File: config.mk
export PLATFORM = asap7
export DESIGN_NAME = uart_tx_engine
export DESIGN_NICKNAME = d
export VERILOG_FILES = /design/src/rtl/uart_tx_engine.sv
export SDC_FILE = /design/constraint.sdc
export NUM_CORES = 1
export LEC_CHECK = 0
export BUFFER_PORTS_ARGS = -buffer_cell BUFx2_ASAP7_75t_R
export CAP_MARGIN = 20
export CORE_MARGIN = 3
export CORE_UTILIZATION = 55
export CORNER = TC
export CTS_BUF_LIST = BUFx8_ASAP7_75t_R BUFx16f_ASAP7_75t_R
export CTS_CLUSTER_SIZE = 25
export DETAILED_ROUTE_END_ITERATION = 10
export PLACE_DENSITY = 0.75
export RECOVER_POWER = 50
export SETUP_SLACK_MARGIN = 20.0
export SYNTH_ARGS = -nofsm -noshare
export SYNTH_HDL_FRONTEND = slang
export SYNTH_SLANG_ARGS = --single-unit
File: constraint.sdc
# times in ps, capacitances in fF
create_clock -name clk_i -period 1028 [get_ports clk_i]
set_input_delay 205.6 -clock clk_i [delete_from_list [all_inputs] [get_ports clk_i]]
set_output_delay 205.6 -clock clk_i [all_outputs]
set_load 2 [all_outputs]
File: src/rtl/uart_tx_engine.sv
// uart_tx_engine: buffered UART transmitter.
//   A FIFO of FIFO_DEPTH words feeds a framing FSM that sends
//   start + 5..DATA_WIDTH data bits (LSB first) + optional parity + 1/2 stop
//   bits, back to back while data is queued, and can hold the line in break.
// Ports:
//   clk_i, rst_ni      clock, asynchronous active-low reset
//   cr_clk_div_i       cycles per bit (0 treated as 1)
//   cr_dlen_i          data bits per frame (clamped to 5..DATA_WIDTH)
//   cr_p_i             parity: 00 none, 10 even, x1 odd
//   cr_s_i             0 = one stop bit, 1 = two
//   cr_brk_i           break request
//   push_valid_i/push_data_i/push_ready_o   FIFO write handshake
//   level_o            FIFO occupancy
//   busy_o             engine not idle
//   done_o             one-cycle pulse after each completed data frame
//   uart_tx_o          serial line, idle high
module uart_tx_engine #(
  parameter int unsigned DATA_WIDTH = 9,
  parameter int unsigned FIFO_DEPTH = 8
) (
  input  logic                          clk_i,
  input  logic                          rst_ni,
  input  logic [15:0]                   cr_clk_div_i,
  input  logic [4:0]                    cr_dlen_i,
  input  logic [1:0]                    cr_p_i,
  input  logic                          cr_s_i,
  input  logic                          cr_brk_i,
  input  logic                          push_valid_i,
  input  logic [DATA_WIDTH-1:0]         push_data_i,
  output logic                          push_ready_o,
  output logic [$clog2(FIFO_DEPTH):0]   level_o,
  output logic                          busy_o,
  output logic                          done_o,
  output logic                          uart_tx_o
);

  localparam int unsigned AW = $clog2(FIFO_DEPTH);
  localparam int unsigned LW = AW + 1;

  typedef enum logic [2:0] {
    S_IDLE,
    S_START,
    S_DATA,
    S_PARITY,
    S_STOP,
    S_BREAK
  } state_t;

  // ---------------- FIFO ----------------
  logic [DATA_WIDTH-1:0] r_mem [FIFO_DEPTH];
  logic [AW-1:0]         r_wptr;
  logic [AW-1:0]         r_rptr;
  logic [LW-1:0]         r_level;
  logic                  w_full;
  logic                  w_empty;
  logic                  w_push;
  logic                  w_pop;

  assign w_full  = (r_level == LW'(FIFO_DEPTH));
  assign w_empty = (r_level == '0);
  assign w_push  = push_valid_i && !w_full;

  always_ff @(posedge clk_i) begin
    if (w_push) r_mem[r_wptr] <= push_data_i;
  end

  always_ff @(posedge clk_i or negedge rst_ni) begin
    if (!rst_ni) begin
      r_wptr  <= '0;
      r_rptr  <= '0;
      r_level <= '0;
    end else begin
      if (w_push) r_wptr <= r_wptr + 1'b1;
      if (w_pop)  r_rptr <= r_rptr + 1'b1;
      case ({w_push, w_pop})
        2'b10:   r_level <= r_level + 1'b1;
        2'b01:   r_level <= r_level - 1'b1;
        default: r_level <= r_level;
      endcase
    end
  end

  // ---------------- configuration sanitising ----------------
  logic [15:0] w_div_in;
  logic [4:0]  w_dlen_in;

  always_comb begin
    w_div_in  = (cr_clk_div_i == '0) ? 16'd1 : cr_clk_div_i;
    w_dlen_in = cr_dlen_i;
    if (cr_dlen_i < 5'd5)                    w_dlen_in = 5'd5;
    else if (cr_dlen_i > 5'(DATA_WIDTH))     w_dlen_in = 5'(DATA_WIDTH);
  end

  // ---------------- framing FSM ----------------
  state_t                r_state;
  state_t                w_state_nxt;
  logic [15:0]           r_baud;
  logic [15:0]           r_div;
  logic [4:0]            r_dlen;
  logic [1:0]            r_par;
  logic                  r_stop2;
  logic [4:0]            r_bitcnt;
  logic [DATA_WIDTH-1:0] r_shift;
  logic                  r_pacc;
  logic                  r_stop_idx;
  logic                  r_brk_stop;
  logic                  r_done;

  logic                  w_bit_end;
  logic                  w_bit_start;
  logic                  w_enter_brk;
  logic                  w_last_stop;
  logic                  w_cfg_load;
  logic [15:0]           w_baud_load;

  assign w_bit_end   = (r_baud == '0);
  assign w_cfg_load  = w_pop || w_enter_brk;
  assign w_baud_load = w_cfg_load ? (w_div_in - 16'd1) : (r_div - 16'd1);

  always_ff @(posedge clk_i or negedge rst_ni) begin
    if (!rst_ni) r_state <= S_IDLE;
    else         r_state <= w_state_nxt;
  end

  always_comb begin
    w_state_nxt = r_state;
    w_pop       = 1'b0;
    w_bit_start = 1'b0;
    w_enter_brk = 1'b0;
    w_last_stop = 1'b0;
    case (r_state)
      S_IDLE: begin
        if (cr_brk_i) begin
          w_state_nxt = S_BREAK;
          w_enter_brk = 1'b1;
          w_bit_start = 1'b1;
        end else if (!w_empty) begin
          w_state_nxt = S_START;
          w_pop       = 1'b1;
          w_bit_start = 1'b1;
        end
      end
      S_START: begin
        if (w_bit_end) begin
          w_state_nxt = S_DATA;
          w_bit_start = 1'b1;
        end
      end
      S_DATA: begin
        if (w_bit_end) begin
          w_bit_start = 1'b1;
          if (r_bitcnt == r_dlen - 5'd1)
            w_state_nxt = (r_par != 2'b00) ? S_PARITY : S_STOP;
        end
      end
      S_PARITY: begin
        if (w_bit_end) begin
          w_state_nxt = S_STOP;
          w_bit_start = 1'b1;
        end
      end
      S_STOP: begin
        if (w_bit_end) begin
          if (r_stop2 && !r_stop_idx && !r_brk_stop) begin
            w_bit_start = 1'b1;
          end else begin
            w_last_stop = 1'b1;
            if (!cr_brk_i && !w_empty) begin
              w_state_nxt = S_START;
              w_pop       = 1'b1;
              w_bit_start = 1'b1;
            end else begin
              w_state_nxt = S_IDLE;
            end
          end
        end
      end
      S_BREAK: begin
        // The baud counter saturates at zero here, so release is only
        // honoured once at least one full bit period has elapsed.
        if (w_bit_end && !cr_brk_i) begin
          w_state_nxt = S_STOP;
          w_bit_start = 1'b1;
        end
      end
      default: w_state_nxt = S_IDLE;
    endcase
  end

  always_ff @(posedge clk_i or negedge rst_ni) begin
    if (!rst_ni) begin
      r_baud     <= '0;
      r_div      <= 16'd1;
      r_dlen     <= 5'd5;
      r_par      <= '0;
      r_stop2    <= 1'b0;
      r_bitcnt   <= '0;
      r_shift    <= '0;
      r_pacc     <= 1'b0;
      r_stop_idx <= 1'b0;
      r_brk_stop <= 1'b0;
      r_done     <= 1'b0;
    end else begin
      if (w_bit_start)        r_baud <= w_baud_load;
      else if (r_baud != '0)  r_baud <= r_baud - 16'd1;

      if (w_cfg_load) begin
        r_div   <= w_div_in;
        r_dlen  <= w_dlen_in;
        r_par   <= cr_p_i;
        r_stop2 <= cr_s_i;
      end

      if (w_pop) begin
        r_shift    <= r_mem[r_rptr];
        r_bitcnt   <= '0;
        r_pacc     <= 1'b0;
        r_stop_idx <= 1'b0;
        r_brk_stop <= 1'b0;
      end else if (w_enter_brk) begin
        r_stop_idx <= 1'b0;
        r_brk_stop <= 1'b1;
      end else if (r_state == S_DATA && w_bit_end) begin
        r_shift  <= r_shift >> 1;
        r_pacc   <= r_pacc ^ r_shift[0];
        r_bitcnt <= r_bitcnt + 5'd1;
      end else if (r_state == S_STOP && w_bit_end) begin
        r_stop_idx <= 1'b1;
      end

      // The stop bit that closes a break is not a data frame.
      r_done <= w_last_stop && !r_brk_stop;
    end
  end

  // ---------------- outputs ----------------
  always_comb begin
    uart_tx_o = 1'b1;
    case (r_state)
      S_START:  uart_tx_o = 1'b0;
      S_DATA:   uart_tx_o = r_shift[0];
      S_PARITY: uart_tx_o = r_par[0] ^ r_pacc;
      S_BREAK:  uart_tx_o = 1'b0;
      default:  uart_tx_o = 1'b1;
    endcase
  end

  assign push_ready_o = !w_full;
  assign level_o      = r_level;
  assign busy_o       = (r_state != S_IDLE);
  assign done_o       = r_done;

endmodule

---- Word-level counts from Yosys, hierarchy flattened ----
Memories as Yosys holds them, arrays and structs flattened.
Index checks and enable logic that the tools add are counted.
storage, ports and cells
  register bits after elaboration ......... 71
  bits in writable memories ............... 72
  input port bits ......................... 37
  output and inout bits ................... 8
  logic and storage cells ................. 133
  memories ................................ 1
cells by class
  add/sub/neg operators ................... 9
  order comparisons ....................... 2
  equality and inequality tests ........... 19
  mux-type cells .......................... 54
  bitwise logic cells ..................... 2
  reductions and logical operators ........ 31
memories
  memory  words  bits a word  rd ports  clocked after Yosys merged registers in  write ports  line  text
  r_mem   8      9            1         0                                        1            50    logic [DATA_WIDTH-1:0] r_mem [FIFO_DEPTH];
operator list
  operator                                                        number
  two-way mux 16 bit                                              4
  subtractor 16 x 1 -> 16 bit (second input constant)             3
  logical NOT 16 bit                                              2
  two-way mux 3 bit                                               10
  two-way mux 1 bit                                               27
  two-way mux 9 bit                                               3
  two-way mux 5 bit                                               5
  case mux 3 bit (6 select lines)                                 1
  inequality test 2 bit (second input constant)                   8
  nonzero test 16 bit                                             1
  nonzero test 2 bit                                              5
  logical AND 1 bit                                               8
  case mux 4 bit (2 select lines)                                 1
  AND reduction 8 bit                                             1
  adder 3 x 1 -> 3 bit (second input constant)                    2
  equality test 3 x 2 -> 1 bit (second input constant)            2
  equality test 3 bit (second input constant)                     2
  inequality test 3 bit (second input constant)                   2
  nonzero test 3 bit                                              2
  adder 5 x 1 -> 5 bit (second input constant)                    1
  equality test 5 bit                                             1
  greater-than comparator 5 x 4 -> 1 bit (second input constant)  1
  logical NOT 1 bit                                               5
  < comparator 5 x 3 -> 1 bit (second input constant)             1
  17 further kinds                                                19

---- Longest topological paths before layout ----
Gate-level depths: netlist of the first run.
  word-level depth ........................ 10
  mapped depth ............................ 12
  gate-level depth less buffers ........... 10

---- Worst setup path after synthesis of the first run ----
Ideal clock, no wire load.
  path type ............................... input -> register
  from .................................... in cr_brk_i
  to ...................................... reg r_baud[15]
  library setup time ...................... 23.2 ps
  data arrival time ....................... 522.0 ps
  required time ........................... 1004.8 ps
  path slack .............................. 482.8 ps
  stages .................................. 11
  path through ............................ BUFx3 OR4x1 OA211x2 OR3x1 BUFx3 AND2x4 BUFx6f OA21x2 OR4x1 OR4x1 OAI21x1
on the way
  word-level cells in the longest chain between the ends .. 9
  elaborated cells on any way between the ends .. 19
  classes of those cells .................. 14 x mux; 5 x reduce/logical
ends and longest elaborated chain
  item                             line      text
  start, declared                  27        input logic cr_brk_i,
  logical NOT 1 bit                168, 181
  logical AND 1 bit                168       if (!cr_brk_i && !w_empty) begin
  two-way mux 1 bit                168
  two-way mux 1 bit                164       if (r_stop2 && !r_stop_idx && !r_brk_stop) begin
  two-way mux 1 bit                163       if (w_bit_end) begin
  case mux 1 bit (2 select lines)  131       case (r_state)
  logical OR 1 bit                 117       assign w_cfg_load = w_pop || w_enter_brk;
  two-way mux 16 bit               118       assign w_baud_load = w_cfg_load ? (w_div_in - 16'd1) : (r_div - 16'd1);
  two-way mux 16 bit               204       if (w_bit_start) r_baud <= w_baud_load;
  end signal, assigned             204
  end signal, assigned             205       else if (r_baud != '0) r_baud <= r_baud - 16'd1;
  end, declared                    97        logic [15:0] r_baud;
Parallel ways exist; a longest one is shown, timed or not.
A chain may end at the register's enable or synchronous reset.

---- Worst setup path in the final report of the first run ----
  from .................................... in cr_brk_i
  to ...................................... reg r_baud[9]
Same word-level chain as after synthesis.

==> impl_metrics.json, run 1 <==
{
  "clock_sinks": 142,
  "grt_util_m3": 0.119,
  "place_ws_ps": 407,
  "yosysSeqAreaShare": 0.421,
  "rr_worst_depth": 8,
  "r2r_slack_ps": 510,
  "syn_avg_cell_area_um2": 0.135,
  "fin_setup_tns_ps": 0,
  "wire_per_inst_um": 2.13,
  "crit_family": "simple AND/OR/NAND/NOR gates",
  "ys_types": 50,
  "synth_top_area_frac": 0.235,
  "io_buffers": 44,
  "synth_area_leaders": "DFFASRHQNx1, DFFHQNx1, AO21x1",
  "cts_tree": "done",
  "dr.pass1.iters": 4,
  "syn_inst": 839,
  "hold_viol_final": 0,
  "core_area_um2": 201,
  "min-delay-start": "r_div[7]$_DFFE_PN0P_",
  "crit_type": "in -> reg",
  "fp-row-count": 52,
  "clkLatencyLatePin_ps": 80,
  "cp_max_fo": 16,
  "crit_chain": "BUFx2, AND3x1, NAND2x1, NAND2x1, NAND2x2, AO221x2, AOI221x1, AND4x2, AND4x1, OR2x2",
  "gr-total-overflow": 0,
  "m3WireLength_mm": 1.01,
  "synthFlopType": "DFFHQNx1",
  "start_util": 0.562,
  "dieHeight_um": 20.3,
  "fin_skew_ps": 7.80,
  "cts_hold_buffers": 0,
  "power_density_nw_per_um2": 5040,
  "use_m4": 0.0177,
  "ctsResizeCount": 0,
  "drtIter0Drc": 225,
  "crit_buf_inv": 1,
  "ys_ff_latch": 142,
  "start_kind": "primary input",
  "cts_max_level": 4,
  "ys_warn_count": 1,
  "finalWirelength_mm": 2.22,
  "worstPathArrival_ps": 611,
  "vdd_drop_max_uv": 1810,
  "crit_slowest_cell": "AND4x2",
  "crit_cells": 10,
  "busiest_layer": "M2",
  "syn_area_um2": 113,
  "drc": 0,
  "hold_path.class": "reg -> reg",
  "dp_hpwl_mm": 1.52,
  "crit_path_end_kind": "register",
  "timing.hold.ws_ps": 61.3,
  "leakage_uw": 0.106,
  "min_period_over_period": 0.542,
  "timing.fmax_mhz": 1790,
  "wl_m2_um": 894,
  "viasPerCell": 7.35,
  "rr_startpoint": "r_state[2]$_DFFE_PN0P_",
  "cts_made_buffers": 17,
  "cts_setup_buffers": 0,
  "grt_pass1_wl_mm": 3.50,
  "grt_pass1_vias": 6754,
  "setup_slack_ps": 470,
  "cp.required_ps": 1082,
  "synth_top_area_cell": "DFFASRHQNx1",
  "gp_congestion": 0.559,
  "maxSlewViolCount": 0,
  "slowest_delay_ps": 69,
  "worstHoldPathCells": 1,
  "setup_violations": 0,
  "fp.dieArea_um2": 413,
  "path_clk_slew_ps": 13,
  "layout.nets": 961,
  "rsz0062_at_grt": "no",
  "drive_gt1_frac": 0.227,
  "crit_top_cell": "NAND2x1",
  "async_reset_ff_frac": 0.493,
  "n_antenna_cell": 0,
  "crit_start": "cr_brk_i",
  "slew-limit-headroom": 0.199,
  "gr-usage-m2": 0.160,
  "die_x_um": 20.3,
  "grt_usage": 0.0647,
  "status": "finished, final reports clean",
  "cap_viol_max_count": 0,
  "min_period_ps": 558,
  "m4_length_um": 245,
  "ioPinCount": 45,
  "syn_to_final_growth_pct": 11.8,
  "vias": 7651,
  "clk_root_buffer_cell": "BUFx8",
  "clockBufferDepth": 2,
  "ant_nets": 0,
  "grt_max_degree": 75,
  "worstMarginPinSlew_ps": 256
}
==> sequential cells by signal (all words and copies together) (netlist names) <==
signal	count
done_o	1
level_o	4
r_baud	16
r_bitcnt	5
r_brk_stop	1
r_div	16
r_dlen	4
r_mem	72
r_pacc	1
r_par	2
r_rptr	3
r_shift	9
r_state	3
r_stop2	1
r_stop_idx	1
r_wptr	3
==> power breakdown <==
group / total, uW / switching [uW] / internal (uW) / leakage (uW)
Combinational: 154 / 68.3 / 85.4 / 0.0668
Clock: 216 / 89.2 / 127 / 0.0111
Sequential: 267 / 39.2 / 228 / 0.0283
==> synthesized netlist by cell type, drive strengths merged (2+ instances only) <==
master	count
NAND3	2
AOI21	13
DFFASRHQN	70
AO31	3
AO32	4
AO221	15
AND2	24
NAND2	62
NOR2	88
BUF	49
DFFHQN	72
OA211	39
AOI22	4
INV	96
XNOR2	15
AND3	42
XOR2	4
NOR3	2
OR3	43
OAI22	2
AO21	103
AO22	4
AND4	14
OA21	25
OAI21	16
AND5	8
OR4	9
OR5	2
OR2	5
==> through the flow <==
| step | instances | cell area, um2 | utilization | total power [uW] |
|---|---|---|---|---|
| 2_1_floorplan | 908 | 116 | - | 405 |
| 3_3_place_gp | 1009 | 118 | 0.586 | 422 |
| 3_5_place_dp | 1009 | 118 | 0.586 | 423 |
| 4_1_cts | 1041 | 127 | 0.630 | 638 |
| 5_1_grt | 1041 | 126 | 0.629 | 655 |
| 6_report | 1041 | 126 | 0.629 | 636 |
==> worst register-to-register path: stages (launching register included) <==
cell	delay, ps
DFFASRHQNx1	120
OR4x1	64
OA211x2	42
OR3x1	55
AND2x4	46
OAI21x1	35
AND4x2	72
AND4x1	45
OR2x2	20
==> per-layer routing <==
metal,part of all wire,vias to the layer above
M7,0,-
M6,0,0
M5,0.032,0
M4,0.11,42
M3,0.45,433
M2,0.40,4205
M1,-,2971
==> cell usage in the layout, fill, tap and decap left out, types with 16 or more instances in the layout <==
| cell | netlist | layout |
|---|---|---|
| DFFHQNx1 | 72 | 72 |
| NAND2x1 | 57 | 57 |
| INVx1 | 94 | 95 |
| BUFx2 | 35 | 45 |
| OA21x2 | 25 | 25 |
| AND3x1 | 41 | 41 |
| OAI21x1 | 16 | 16 |
| TIEHIx1 | 1 | 70 |
| NOR2x1 | 87 | 87 |
| AND2x2 | 21 | 21 |
| OR3x1 | 43 | 43 |
| OA211x2 | 39 | 39 |
| AO21x1 | 100 | 100 |
| DFFASRHQNx1 | 70 | 70 |
| BUFx16f | 0 | 17 |
==> worst paths after layout <==
| check | to |
|---|---|
| setup / recovery | r_baud[9]$_DFFE_PN0P_ |
| hold / removal | r_div[7]$_DFFE_PN0P_ |
| setup reg to reg | r_baud[9]$_DFFE_PN0P_ |
| hold reg to reg | r_div[7]$_DFFE_PN0P_ |
| max in group asynchronous | r_div[0]$_DFFE_PN1P_ |
| min in group asynchronous | r_stop2$_DFFE_PN0P_ |
==> cells by family (layout without fill, tap and decap cells) <==
kind of cell              after synthesis  count (layout)  share of synthesized area
buffers and inverters                 145             174                     0.0797
DFF                                   142             142                      0.421
other                                   1              70                   0.000387
AOI/OAI and AO/OA                     231             231                      0.220
and+or+nand+nor                       301             301                      0.252
xor gates and xnor gates               19              19                     0.0270
==> area by class of cell <==
type,instances,area [um2]
Fill cell,1058,74.6
Clock buffer,18,5.63
Sequential cell,142,47.5
Multi-Input combinational cell,551,56.2
Clock inverter,14,3.24
Tie cell,70,3.06
Tap cell,104,3.03
Inverter,96,4.23
Timing Repair Buffer,46,3.37
Note: power is estimated with default switching activity, not from simulation.
==> run 2, diff against run 1 <==
- PLACE_DENSITY: 0.75 -> 0.78
- clock period: 1028 -> 490 ps (I/O delays scaled with it)
==> run 2 against run 1 <==
Effect of this change:
- clock skew is 1.1 ps lower
- critical path depth stayed put
- flip-flop and latch count stayed put
- final cell count is 2.1% higher
- critical endpoint is now r_baud[14]$_DFFE_PN0P_
- wire length is 0.72% lower
- register-to-register slack worse by 490 ps
==> impl_metrics.json, run 2 (synthesis gave the netlist of run 1 again) <==
{
  "status": "finished, final reports clean",
  "cts_made_buffers": 17,
  "vdd_drop_max_uv": 4720,
  "dieHeight_um": 20.3,
  "wire_per_inst_um": 2.07,
  "finalWirelength_mm": 2.20,
  "cts_tree": "done",
  "finalPower_uw": 1330,
  "cp_max_fo": 13,
  "p_seq_frac": 0.420,
  "intPower_uw": 923,
  "postPlaceCellArea_um2": 119,
  "crit_chain": "AND4x1, AND5x1, AO31x2, BUFx2, AND2x2, OA21x2, AO31x2, AND5x2, AND3x4, OA21x2",
  "largest_register": "r_mem",
  "fp.dieArea_um2": 413,
  "start_kind": "register",
  "min_period_ps": 469,
  "ant_nets": 0,
  "power_density_nw_per_um2": 10300,
  "slew-limit-headroom": 0.357,
  "rsz0062_at_grt": "no",
  "crit_buf_inv": 1,
  "mostFrequentLayoutCell": "AO21x1",
  "fin_setup_tns_ps": 0,
  "dr.pass1.iters": 3,
  "crit_cells": 10,
  "clk_root_buffer_cell": "BUFx8",
  "n_antenna_cell": 0,
  "worstPathArrival_ps": 526,
  "layout.nets": 983,
  "io_buffers": 44,
  "crit_slowest_cell": "DFFASRHQNx1",
  "maxSlewViolCount": 0,
  "syn_to_final_growth_pct": 14.0,
  "drtIter0Drc": 214,
  "clockBufferDepth": 2,
  "gr-total-overflow": 0,
  "grt_pass1_wl_mm": 3.49,
  "grt_pass1_vias": 7039,
  "timing.fmax_mhz": 2130,
  "switching_share": 0.308,
  "reg_top3": "r_mem x72, r_baud x16, r_div x16",
  "grt_max_degree": 75,
  "hold_viol_final": 0,
  "cp.required_ps": 547,
  "path_clk_slew_ps": 13,
  "min_period_over_period": 0.957,
  "finalInstanceArea_um2": 129,
  "crit_family": "simple AND/OR/NAND/NOR gates",
  "largest_reg_flops": 72,
  "rr_worst_depth": 10,
  "gp_congestion": 0.560,
  "grt_usage": 0.0643,
  "fp-row-count": 52,
  "ioPinCount": 45,
  "drive_gt1_frac": 0.245,
  "die_x_um": 20.3,
  "fin_skew_ps": 6.71,
  "drc": 0,
  "worstHoldPathCells": 2,
  "core_area_um2": 201,
  "start_util": 0.562,
  "worstMarginPinSlew_ps": 206,
  "final_cell_mix": "AO21x1, INVx1, NOR2x1, DFFHQNx1",
  "cts_hold_buffers": 0,
  "viasPerCell": 7.33,
  "slowest_delay_ps": 66,
  "leakage_uw": 0.111,
  "crit_path_end_kind": "register",
  "dp_hpwl_mm": 1.52,
  "clock_sinks": 142,
  "cap_viol_max_count": 0,
  "power.switching_uw": 411,
  "cts_max_level": 4,
  "power_frac_comb": 0.242,
  "hold_path.class": "in -> reg",
  "clkLatencyLatePin_ps": 79,
  "vias": 7788,
  "clkPwrFrac": 0.338,
  "crit_type": "reg -> reg",
  "setup_violations": 0
}
==> run 2: changes by cell type in the layout (fill, tap and decap cells not counted), sizes merged <==
cell	change
INV	-2
BUF	+22
CKINVDC	+2
==> run 2: through the flow <==
step                      setup slack [ps]  cells  hold WS [ps]   util
after floorplan                       52.4    908          56.9      -
after global placement                15.6   1022          59.0  0.592
after detailed placement              10.3   1022          59.3  0.592
after CTS                             24.0   1054          40.4  0.638
after global routing                  13.4   1063          39.5  0.641
final                                 21.2   1063          42.8  0.641
==> run 2: metal layers <==
metal  track usage  share of wire  wire length, um
M2           0.154           0.39              869
M6               0              0                0
M5          0.0192          0.032               70
M4          0.0155          0.093              205
M3           0.124           0.48             1060
M7               0              0                0
==> run 2: final cells by class <==
class | count | area, um2
fillers | 1015 | 72.1
multi-input cells | 551 | 56.4
flip-flops and latches | 142 | 47.5
clock buffers | 18 | 5.63
repair buffers | 68 | 5.35
inverters | 96 | 4.23
clock inverters | 14 | 3.65
tie cells | 70 | 3.06
well taps | 104 | 3.03
==> run 2: worst paths after layout <==
check	startpoint	end	slack, ps
max reg2reg	r_baud[2]$_DFFE_PN0P_	r_baud[14]$_DFFE_PN0P_	21
max in group asynchronous	rst_ni	r_bitcnt[0]$_DFFE_PN0P_	281
max	r_baud[2]$_DFFE_PN0P_	r_baud[14]$_DFFE_PN0P_	21
min in group asynchronous	rst_ni	r_div[11]$_DFFE_PN0P_	53
min reg2reg	r_div[7]$_DFFE_PN0P_	r_div[7]$_DFFE_PN0P_	58
min	cr_p_i[1]	r_par[1]$_DFFE_PN0P_	43
==> run 2: power by group through the flow <==
stage	logic, uW	registers [uW]	clock network, uW
floorplan	288	561	0
global placement	318	567	0
detailed placement	321	568	0
CTS	324	561	453
global route	340	567	465
finish	323	560	450
==> run 2: repair_timing <==
action | CTS | global route
resized for setup | 0 | 1
endpoints found under the setup margin | 0 | 6
setup buffers | 0 | 9
==> run 3, diff against run 2 <==
--- a/config.mk
+++ b/config.mk
@@ -7,3 +7,3 @@
 export LEC_CHECK = 0
-export BUFFER_PORTS_ARGS = -buffer_cell BUFx2_ASAP7_75t_R
+export BUFFER_PORTS_ARGS = -buffer_cell BUFx4_ASAP7_75t_R
 export CAP_MARGIN = 20
==> constraint.sdc (replaced) <==
# times in ps, capacitances in fF
create_clock -name clk_i -period 490 [get_ports clk_i]
set_input_delay 73.5 -clock clk_i [delete_from_list [all_inputs] [get_ports clk_i]]
set_output_delay 73.5 -clock clk_i [all_outputs]
set_load 2 [all_outputs]
==> run 3 against run 2 <==
Effect of this change:
- largest power group unchanged
- setup slack got worse by 0.97 ps
- hold slack lost 18 ps
- critical endpoint is now r_baud[9]$_DFFE_PN0P_
- clock skew is 2.0 ps higher
- via count decreased by 0.12%
- highest routed layer unchanged
==> impl_metrics.json, run 3 (synthesis gave the netlist of run 1 again) <==
{
  "min_period_over_period": 0.959,
  "rr_startpoint": "r_baud[8]$_DFFE_PN0P_",
  "setup_violations": 0,
  "dp_hpwl_mm": 1.52,
  "final_cell_mix": "AO21x1, INVx1, NOR2x1, DFFHQNx1",
  "viasPerCell": 7.40,
  "largest_reg_flops": 72,
  "rsz0062_at_grt": "no",
  "post-route-util": 0.638,
  "grt_pass1_vias": 6753,
  "gp_congestion": 0.566,
  "drc": 0,
  "path_clk_slew_ps": 14,
  "finalWirelength_mm": 2.21,
  "use_m4": 0.0163,
  "ioPinCount": 45,
  "intPower_uw": 916,
  "fp-row-count": 52,
  "dieHeight_um": 20.3,
  "fin_skew_ps": 8.74,
  "largest_register": "r_mem",
  "drive_gt1_frac": 0.237,
  "cts_made_buffers": 17,
  "drtIter0Drc": 221,
  "hold_path.class": "in -> reg",
  "nFillCells": 1032,
  "core_area_um2": 201,
  "dr.pass1.iters": 4,
  "start_util": 0.562,
  "start_kind": "register",
  "syn_to_final_growth_pct": 13.5,
  "die_x_um": 20.3,
  "power.switching_uw": 410,
  "grt_pass1_wl_mm": 3.45,
  "min_period_ps": 470,
  "min-delay-start": "cr_p_i[0]",
  "fp.dieArea_um2": 413,
  "cts_tree": "done",
  "switching_share": 0.309,
  "reg_top3": "r_mem x72, r_baud x16, r_div x16",
  "crit_type": "reg -> reg",
  "n_antenna_cell": 0,
  "crit_path_end_kind": "register",
  "cts_max_level": 4,
  "timing.fmax_mhz": 2130,
  "cts_hold_buffers": 0,
  "place_ws_ps": 22.9,
  "layout.nets": 971,
  "clk_root_buffer_cell": "BUFx8",
  "clkPwrFrac": 0.331,
  "gr-total-overflow": 0,
  "vdd_drop_max_uv": 3690,
  "worstMarginPinSlew_ps": 314,
  "grt_max_degree": 75,
  "p_seq_frac": 0.423,
  "maxSlewViolCount": 0,
  "fin_setup_tns_ps": 0,
  "ant_nets": 0,
  "power_density_nw_per_um2": 10300,
  "grt_usage": 0.0639,
  "setup_slack_ps": 20.2,
  "grt_util_m3": 0.121,
  "hold_viol_final": 0,
  "stdcell_count": 1051,
  "wire_per_inst_um": 2.11,
  "io_buffers": 44,
  "busiest_layer": "M2",
  "dp_cells": 1014,
  "power_frac_comb": 0.246,
  "clockBufferDepth": 2,
  "vias": 7779,
  "cp.required_ps": 550,
  "clkLatencyLatePin_ps": 79,
  "status": "finished, final reports clean",
  "clock_sinks": 142,
  "worstPathArrival_ps": 530,
  "slew-limit-headroom": 0.0190,
  "leakage_uw": 0.110,
  "mostFrequentLayoutCell": "AO21x1",
  "cap_viol_max_count": 0,
  "gr-usage-m2": 0.155,
  "crit_start": "r_baud[8]$_DFFE_PN0P_",
  "cp_max_fo": 18
}
-- run 3: cell count changes in the layout (fill, tap and decap cells not counted), moves of 2 or more --
cell and delta:
BUFx4 +43, AND2x4 +2, CKINVDCx5p33 -2, BUFx3 -12, INVx3 +2, BUFx2 -43, INVx6 +2
-- run 3: worst paths after layout --
check,cells after the start,slack (ps),endpoint
setup / recovery,10,20,r_baud[9]$_DFFE_PN0P_
setup reg to reg,10,20,r_baud[9]$_DFFE_PN0P_
max in group asynchronous,1,303,r_dlen[0]$_DFFE_PN1P_
hold / removal,2,24,r_par[0]$_DFFE_PN0P_
hold reg to reg,1,59,r_div[7]$_DFFE_PN0P_
min in group asynchronous,1,59,r_div[2]$_DFFE_PN0P_
-- run 3: repair_timing --
item / 4_1_cts / 5_1_grt
endpoints found under the setup margin: 0 / 6
setup buffers: 0 / 5
endpoints found under the hold margin: 0 / 0
gates resized for setup: 0 / 1
-- run 3: cell type report --
cell class / count / area (um2) / share of cell area
clock buffers: 17 / 5.31 / 0.0414
inverters: 96 / 4.24 / 0.0331
well taps: 104 / 3.03 / 0.0236
multi-input cells: 551 / 56.2 / 0.439
tie cells: 70 / 3.06 / 0.0239
flip-flops and latches: 142 / 47.5 / 0.371
clock inverters: 15 / 3.30 / 0.0257
repair buffers: 56 / 5.55 / 0.0433
-- run 3: stage by stage --
stage               power [uW]  instance area [um2]  hold slack, ps
global placement           890                  119            60.1
detailed placement         894                  119            60.3
global route              1370                  128            22.1
floorplan                  849                  116            46.8
finish                    1330                  128            24.3
CTS                       1330                  128            23.1
-- run 3: per-layer routing --
metal / wire length [um] / up-vias / share of wire
M1: - / 2991 / -
M3: 1030 / 471 / 0.47
M5: 76 / 0 / 0.034
M6: 0 / 0 / 0
M4: 229 / 40 / 0.10
M7: 0 / - / 0
M2: 873 / 4277 / 0.39
-- run 3: power by group through the flow --
stage               Combinational [uW]  Clock (uW)  Sequential (uW)
global route                       345         454              567
detailed placement                 326           0              568
floorplan                          288           0              561
global placement                   323           0              567
finish                             327         439              560
CTS                                328         442              561
-- run 3: critical path, cell delays in order, from the launching register on --
cell         delay (ps)
DFFASRHQNx1          72
AND4x1               36
AND5x1               42
AND5x1               65
OAI21x1              37
AND2x4               45
OAI21x1              30
AND4x2               49
BUFx6f               23
AND4x1               29
OR2x2                19
